File: src/rtl/gemm_seq_ctrl.sv
// -----------------------------------------------------------------------------
// gemm_seq_ctrl
//
// Sequencer for the shared GEMM MAC datapath. It computes
// R = alpha*(A x B) + beta*C one result element at a time, walking the row
// index i, the column index j and the inner index k. For each element it
// issues this strobe sequence into the datapath:
//   clear -> K accumulate cycles -> L drain cycles -> scale -> write
// It then moves to the next element in row-major order.
//
// Ports
//   iclk, irst_n        clock (rising edge) and asynchronous active-low reset
//   start               begin a job; only looked at while idle
//   abort               synchronous cancel of a running job
//   alpha, beta         scale factors, captured when a job starts
//   busy, done          upstream handshake (done is a one-cycle pulse)
//   row_idx, col_idx    current result element (i, j)
//   k_idx               current inner index k
//   mac_clr             zero the accumulator
//   mac_en              accumulate A[i][k]*B[k][j]
//   scale_en            form alpha_q*acc + beta_q*C[i][j]
//   alpha_q, beta_q     captured scale factors, sent on to the datapath
//   wr_valid, wr_ready  write handshake towards the result buffer
//
// All outputs are registered. Each output flop is loaded from the decode of
// the next state, so the outputs line up with the state register without
// any combinational path to the ports.
// -----------------------------------------------------------------------------
module gemm_seq_ctrl #(
    parameter int DATA_WIDTH    = 32,
    parameter int MATRIX_WIDTH  = 4,
    parameter int MATRIX_HEIGHT = 4,
    parameter int MATRIX_ADJUST = 4,
    parameter int MAC_LATENCY   = 2,
    // Index widths are derived from the sizes above; leave them at default.
    parameter int RW = (MATRIX_HEIGHT > 1) ? $clog2(MATRIX_HEIGHT) : 1,
    parameter int CW = (MATRIX_WIDTH  > 1) ? $clog2(MATRIX_WIDTH)  : 1,
    parameter int KW = (MATRIX_ADJUST > 1) ? $clog2(MATRIX_ADJUST) : 1
) (
    input  logic                  iclk,
    input  logic                  irst_n,
    input  logic                  start,
    input  logic                  abort,
    input  logic [DATA_WIDTH-1:0] alpha,
    input  logic [DATA_WIDTH-1:0] beta,
    output logic                  busy,
    output logic                  done,
    output logic [RW-1:0]         row_idx,
    output logic [CW-1:0]         col_idx,
    output logic [KW-1:0]         k_idx,
    output logic                  mac_clr,
    output logic                  mac_en,
    output logic                  scale_en,
    output logic [DATA_WIDTH-1:0] alpha_q,
    output logic [DATA_WIDTH-1:0] beta_q,
    output logic                  wr_valid,
    input  logic                  wr_ready
);

    // Width of the drain counter. The counter exists even when
    // MAC_LATENCY is 0, but in that case the drain state is never entered.
    localparam int DCW = (MAC_LATENCY > 1) ? $clog2(MAC_LATENCY) : 1;

    localparam logic [RW-1:0]  ROW_LAST   = RW'(MATRIX_HEIGHT - 1);
    localparam logic [CW-1:0]  COL_LAST   = CW'(MATRIX_WIDTH - 1);
    localparam logic [KW-1:0]  K_LAST     = KW'(MATRIX_ADJUST - 1);
    localparam logic [DCW-1:0] DRAIN_LAST = DCW'((MAC_LATENCY > 0) ? MAC_LATENCY - 1 : 0);

    typedef enum logic [2:0] {
        S_IDLE,
        S_CLEAR,
        S_MAC,
        S_DRAIN,
        S_SCALE,
        S_WRITE,
        S_DONE
    } state_t;

    state_t                state_q,    state_d;
    logic [RW-1:0]         row_q,      row_d;
    logic [CW-1:0]         col_q,      col_d;
    logic [KW-1:0]         k_q,        k_d;
    logic [DCW-1:0]        drain_q,    drain_d;
    logic [DATA_WIDTH-1:0] alpha_d,    beta_d;
    logic                  busy_q,     busy_d;
    logic                  done_q,     done_d;
    logic                  mac_clr_q,  mac_clr_d;
    logic                  mac_en_q,   mac_en_d;
    logic                  scale_en_q, scale_en_d;
    logic                  wr_valid_q, wr_valid_d;

    // -------------------------------------------------------------------------
    // Next-state and index logic
    // -------------------------------------------------------------------------
    always_comb begin
        // NOTE: every signal assigned in this block gets a default value
        // first. If some path through the case left a signal unassigned,
        // synthesis would infer a latch for it.
        state_d = state_q;
        row_d   = row_q;
        col_d   = col_q;
        k_d     = k_q;
        drain_d = drain_q;
        alpha_d = alpha_q;
        beta_d  = beta_q;

        unique case (state_q)
            S_IDLE: begin
                if (start) begin
                    alpha_d = alpha;
                    beta_d  = beta;
                    row_d   = '0;
                    col_d   = '0;
                    k_d     = '0;
                    state_d = S_CLEAR;
                end
            end

            S_CLEAR: begin
                k_d     = '0;
                state_d = S_MAC;
            end

            S_MAC: begin
                if (k_q == K_LAST) begin
                    // k goes back to 0 so it reads 0 for the rest of the element.
                    k_d = '0;
                    if (MAC_LATENCY > 0) begin
                        drain_d = '0;
                        state_d = S_DRAIN;
                    end else begin
                        state_d = S_SCALE;
                    end
                end else begin
                    k_d = k_q + KW'(1);
                end
            end

            S_DRAIN: begin
                // Wait for the last product to leave the datapath pipeline.
                if (drain_q == DRAIN_LAST) begin
                    state_d = S_SCALE;
                end else begin
                    drain_d = drain_q + DCW'(1);
                end
            end

            S_SCALE: begin
                state_d = S_WRITE;
            end

            S_WRITE: begin
                // The indices stay put until the buffer takes the result.
                if (wr_ready) begin
                    if ((row_q == ROW_LAST) && (col_q == COL_LAST)) begin
                        state_d = S_DONE;
                    end else begin
                        if (col_q == COL_LAST) begin
                            col_d = '0;
                            row_d = row_q + RW'(1);
                        end else begin
                            col_d = col_q + CW'(1);
                        end
                        state_d = S_CLEAR;
                    end
                end
            end

            S_DONE: begin
                state_d = S_IDLE;
            end

            default: begin
                state_d = S_IDLE;
            end
        endcase

        // abort overrides everything above, including a write handshake in
        // the same cycle. The buffer still counts that write as taken. The
        // captured alpha/beta are kept; the next start loads them again.
        if (abort && (state_q != S_IDLE)) begin
            state_d = S_IDLE;
            row_d   = '0;
            col_d   = '0;
            k_d     = '0;
            drain_d = '0;
        end
    end

    // -------------------------------------------------------------------------
    // Output decode from the next state (registered below)
    // -------------------------------------------------------------------------
    always_comb begin
        busy_d     = (state_d != S_IDLE) && (state_d != S_DONE);
        done_d     = (state_d == S_DONE);
        mac_clr_d  = (state_d == S_CLEAR);
        mac_en_d   = (state_d == S_MAC);
        scale_en_d = (state_d == S_SCALE);
        wr_valid_d = (state_d == S_WRITE);
    end

    // -------------------------------------------------------------------------
    // State and output registers
    // -------------------------------------------------------------------------
    always_ff @(posedge iclk or negedge irst_n) begin
        if (!irst_n) begin
            state_q    <= S_IDLE;
            row_q      <= '0;
            col_q      <= '0;
            k_q        <= '0;
            drain_q    <= '0;
            alpha_q    <= '0;
            beta_q     <= '0;
            busy_q     <= 1'b0;
            done_q     <= 1'b0;
            mac_clr_q  <= 1'b0;
            mac_en_q   <= 1'b0;
            scale_en_q <= 1'b0;
            wr_valid_q <= 1'b0;
        end else begin
            // NOTE: non-blocking assignments make every flop sample its
            // pre-edge value. Blocking assignments here would let the order
            // of the statements change the result.
            state_q    <= state_d;
            row_q      <= row_d;
            col_q      <= col_d;
            k_q        <= k_d;
            drain_q    <= drain_d;
            alpha_q    <= alpha_d;
            beta_q     <= beta_d;
            busy_q     <= busy_d;
            done_q     <= done_d;
            mac_clr_q  <= mac_clr_d;
            mac_en_q   <= mac_en_d;
            scale_en_q <= scale_en_d;
            wr_valid_q <= wr_valid_d;
        end
    end

    assign busy     = busy_q;
    assign done     = done_q;
    assign row_idx  = row_q;
    assign col_idx  = col_q;
    assign k_idx    = k_q;
    assign mac_clr  = mac_clr_q;
    assign mac_en   = mac_en_q;
    assign scale_en = scale_en_q;
    assign wr_valid = wr_valid_q;

endmodule

File: config.mk
export PLATFORM = ihp-sg13g2
export DESIGN_NAME = gemm_seq_ctrl
export DESIGN_NICKNAME = d
export VERILOG_FILES = /design/src/rtl/gemm_seq_ctrl.sv
export SDC_FILE = /design/constraint.sdc
export NUM_CORES = 1
export LEC_CHECK = 0
export BUFFER_PORTS_ARGS = -buffer_cell sg13g2_buf_2
export CORE_ASPECT_RATIO = 1.25
export CORE_MARGIN = 24
export CORE_UTILIZATION = 44
export CTS_CLUSTER_SIZE = 6
export DETAILED_ROUTE_END_ITERATION = 8
export PLACE_DENSITY_LB_ADDON = 0.12
export REMOVE_ABC_BUFFERS = 1
export SLEW_MARGIN = 25
export SYNTH_ARGS = -nofsm -noshare
export SYNTH_HDL_FRONTEND = slang
export SYNTH_SLANG_ARGS = --single-unit
File: constraint.sdc
create_clock -name iclk -period 1 [get_ports iclk]
set_input_delay 0.3 -clock iclk [delete_from_list [all_inputs] [get_ports iclk]]
set_output_delay 0.3 -clock iclk [all_outputs]
set_load 0.02 [all_outputs]
==> impl_metrics.csv <==
group,metric,value,unit
routing,wl_per_cell,31.6,microns
sta,finalMaxSlewViolations,0,
routing,wl_metal4,329,microns
routing,drt_iter0_markers,102,
clocking,ctsRootBufferMaster,"buf_4",
global_route,track_usage,0.0704,
routing,first_pass_iters,4,
critical_path,critPathKind,"register to register",
clocking,cts_made_buffers,17,
sta,setup_viol,2,
place,gp_congestion,0.558,
clocking,clock-sinks,80,
sta,min_period,1.03,ns
synthesis,synth_flop_cell,"dfrbpq_1",
place,portBuffers,144,
run_status,failed_checks,"fanout limit, setup timing",
synthesis,ys_warn_count,1,
finish,layout_commonest_cell,"buf_2",
routing,routed.top_layer,"Metal4",
routing,vias_per_cell,5.63,
critical_path,crit_path_max_fanout,3,
finish,antenna_cells,0,
sta,fin_ws,-0.0252,ns
sta,whs,0.157,ns
sta,fin_crit_sh,1.03,
critical_path,crit_chain,"nand4_1 > o21ai_1 > nand3_1 > buf_2 > nor3_2",
floorplanning,die_area,27500,sq um
place,dpl.hpwl,11.7,mm
critical_path,cp.required,1.20,ns
routing,route.metal3.wl,5.97,mm
sta,worstMarginPinSlew,0.199,ns
place,post-place-ws,-0.0151,ns
clocking,clock_latency,0.33,ns
sta,rsz0062_at_grt,"true",
sta,clock_skew,0.00504,ns
floorplanning,initial_utilization,0.452,
global_route,antenna_found_initial,0,
clocking,clk_pin_slew,0.04,ns
sta,relSlewSlack,0.921,
global_route,globalRoute.totalOverflow,0,
clocking,cts_htree_levels,4,
synthesis,synth_area,6100,sq um
sta,clock.fmax,975,MHz
critical_path,cp.arrival,1.22,ns
worst_hold_path,hold_class,"primary input to register",
floorplanning,n_tap_cell,0,
routing,drtAntennaViolNets,0,
sta,finalHoldViolations,0,
sta,drv_fanout,1,
clocking,cts_max_path_buffers,2,
global_route,grt_pass1_wl,20.7,mm
critical_path,max_stage_delay,0.20,ns
synthesis,synth_area_per_cell,25.2,sq um
global_route,grt_max_degree,17,
critical_path,start_kind,"register",
flow_run,cap_violations,0,
power,power.leakage,0.381,uW
floorplanning,num_rows,34,
power,ir_worst_vdd,0.0131,V
floorplanning,fp.coreArea,13500,sq um
routing,wl,14.5,mm
run_status,status,"complete, but fails checks",
clocking,cts_tree,"done",
finish,n_fill_cell,675,
floorplanning,fp.dieH,180,microns
routing,via_count,2592,
finish,drive_gt1_frac,0.443,
critical_path,critPathSlowestCell,"dfrbpq_2",
power,pwr_density_cell,1480,nW/um^2
synthesis,ys_seq_area_frac,0.642,
synthesis,synth_top_area_share,0.642,
synthesis,ys_types,28,
routing,wl_metal2,8.22,mm
floorplanning,die_w,153,microns
floorplanning,ios,145,
synthesis,synthTopCellsByArea,"dfrbpq_1, mux2_1, buf_8",
finish,layout_common_cells,"buf_2, dfrbpq_1, mux2_1",
synthesis,syn_inst,242,
global_route,grt_pass1_vias,2760,
routing,drc,0,
finish,area_growth,40.6,%
critical_path,worstSetupEndpointType,"register",
finish,nNetsFinal,531,
synthesis,yosysTopAreaCell,"dfrbpq_1",
synthesis,synth-seq-cells,80,
power by group:
part	internal (uW)	switching, uW	total (uW)
registers	6230	445	6680
clock network	1200	800	2000
logic	2040	1950	3990
cell families after synthesis:
group | after synthesis | synth area share
AOI/OAI and AO/OA | 28 | 0.0461
xor gates and xnor gates | 1 | 0.00238
buffers and inverters | 20 | 0.0410
DFF | 80 | 0.642
muxes | 64 | 0.190
and+or+nand+nor | 49 | 0.0779
flip-flops by register name, indices dropped and copies added (netlist names), 2 cells and up:
name,flops
beta_q,32
alpha_q,32
k_idx,2
state_q,3
col_idx,2
row_idx,2
per-stage QoR:
stage	setup TNS [ns]	power [uW]	area, sq um	std cells	util
after detailed placement	-0.0918	10700	7810	432	0.578
after floorplan	-35.60	8880	5890	230	-
final	-0.0413	12700	8580	460	0.635
after CTS	0	12800	8360	450	0.619
after global placement	-0.00484	10600	7810	432	0.578
after global routing	-0.336	13300	8580	460	0.635
cells in the mapped netlist, types with 4 or more instances:
master,instances
dfrbpq_1,80
mux2_1,64
o21ai_1,15
nor2_1,9
inv_1,8
nand2_1,7
a22oi_1,6
buf_8,6
and2_1,5
nor2b_1,5
buf_2,4
final timing paths:
kind,slack (ns),cells past startpoint,from,end
setup reg to reg,-0.03,5,col_idx[1]$_DFFE_PN0P_,mac_en$_DFF_PN0_
max in group asynchronous,0.44,3,irst_n,alpha_q[28]$_DFFE_PN0P_
min in group asynchronous,0.21,1,irst_n,alpha_q[19]$_DFFE_PN0P_
hold / removal,0.16,2,beta[18],beta_q[18]$_DFFE_PN0P_
hold reg to reg,0.32,1,beta_q[28]$_DFFE_PN0P_,beta_q[28]$_DFFE_PN0P_
setup / recovery,-0.03,5,col_idx[1]$_DFFE_PN0P_,mac_en$_DFF_PN0_
cell type report:
type,instances,area [sq um],share of cell area
clock buffers,17,392,0.0457
repair buffers,213,2250,0.263
flip-flops and latches,80,3930,0.458
multi-input cells,142,1960,0.228
inverters,8,43.5,0.00508
layer usage:
layer	track usage	up-vias
Metal2	0.188	1166
Metal4	0	0
Metal1	-	1372
Metal3	0.104	54
Metal5	0	-
timing repair:
| item | 4_1_cts | 5_1_grt |
|---|---|---|
| setup buffers | 1 | 11 |
| resized for setup | 19 | 16 |
| gates cloned | 0 | 0 |
| hold buffers | 0 | 0 |
| pin swaps | 0 | 7 |
| endpoints found under the setup margin | 6 | 27 |
worst max-delay path: cells and delay by family (launching register included):
family | cells | cell delay (ns)
flops | 1 | 0.20
buf+inv | 1 | 0.11
simple gates | 3 | 0.39
compound gates | 1 | 0.18
Power figures use the tool's default switching activity.
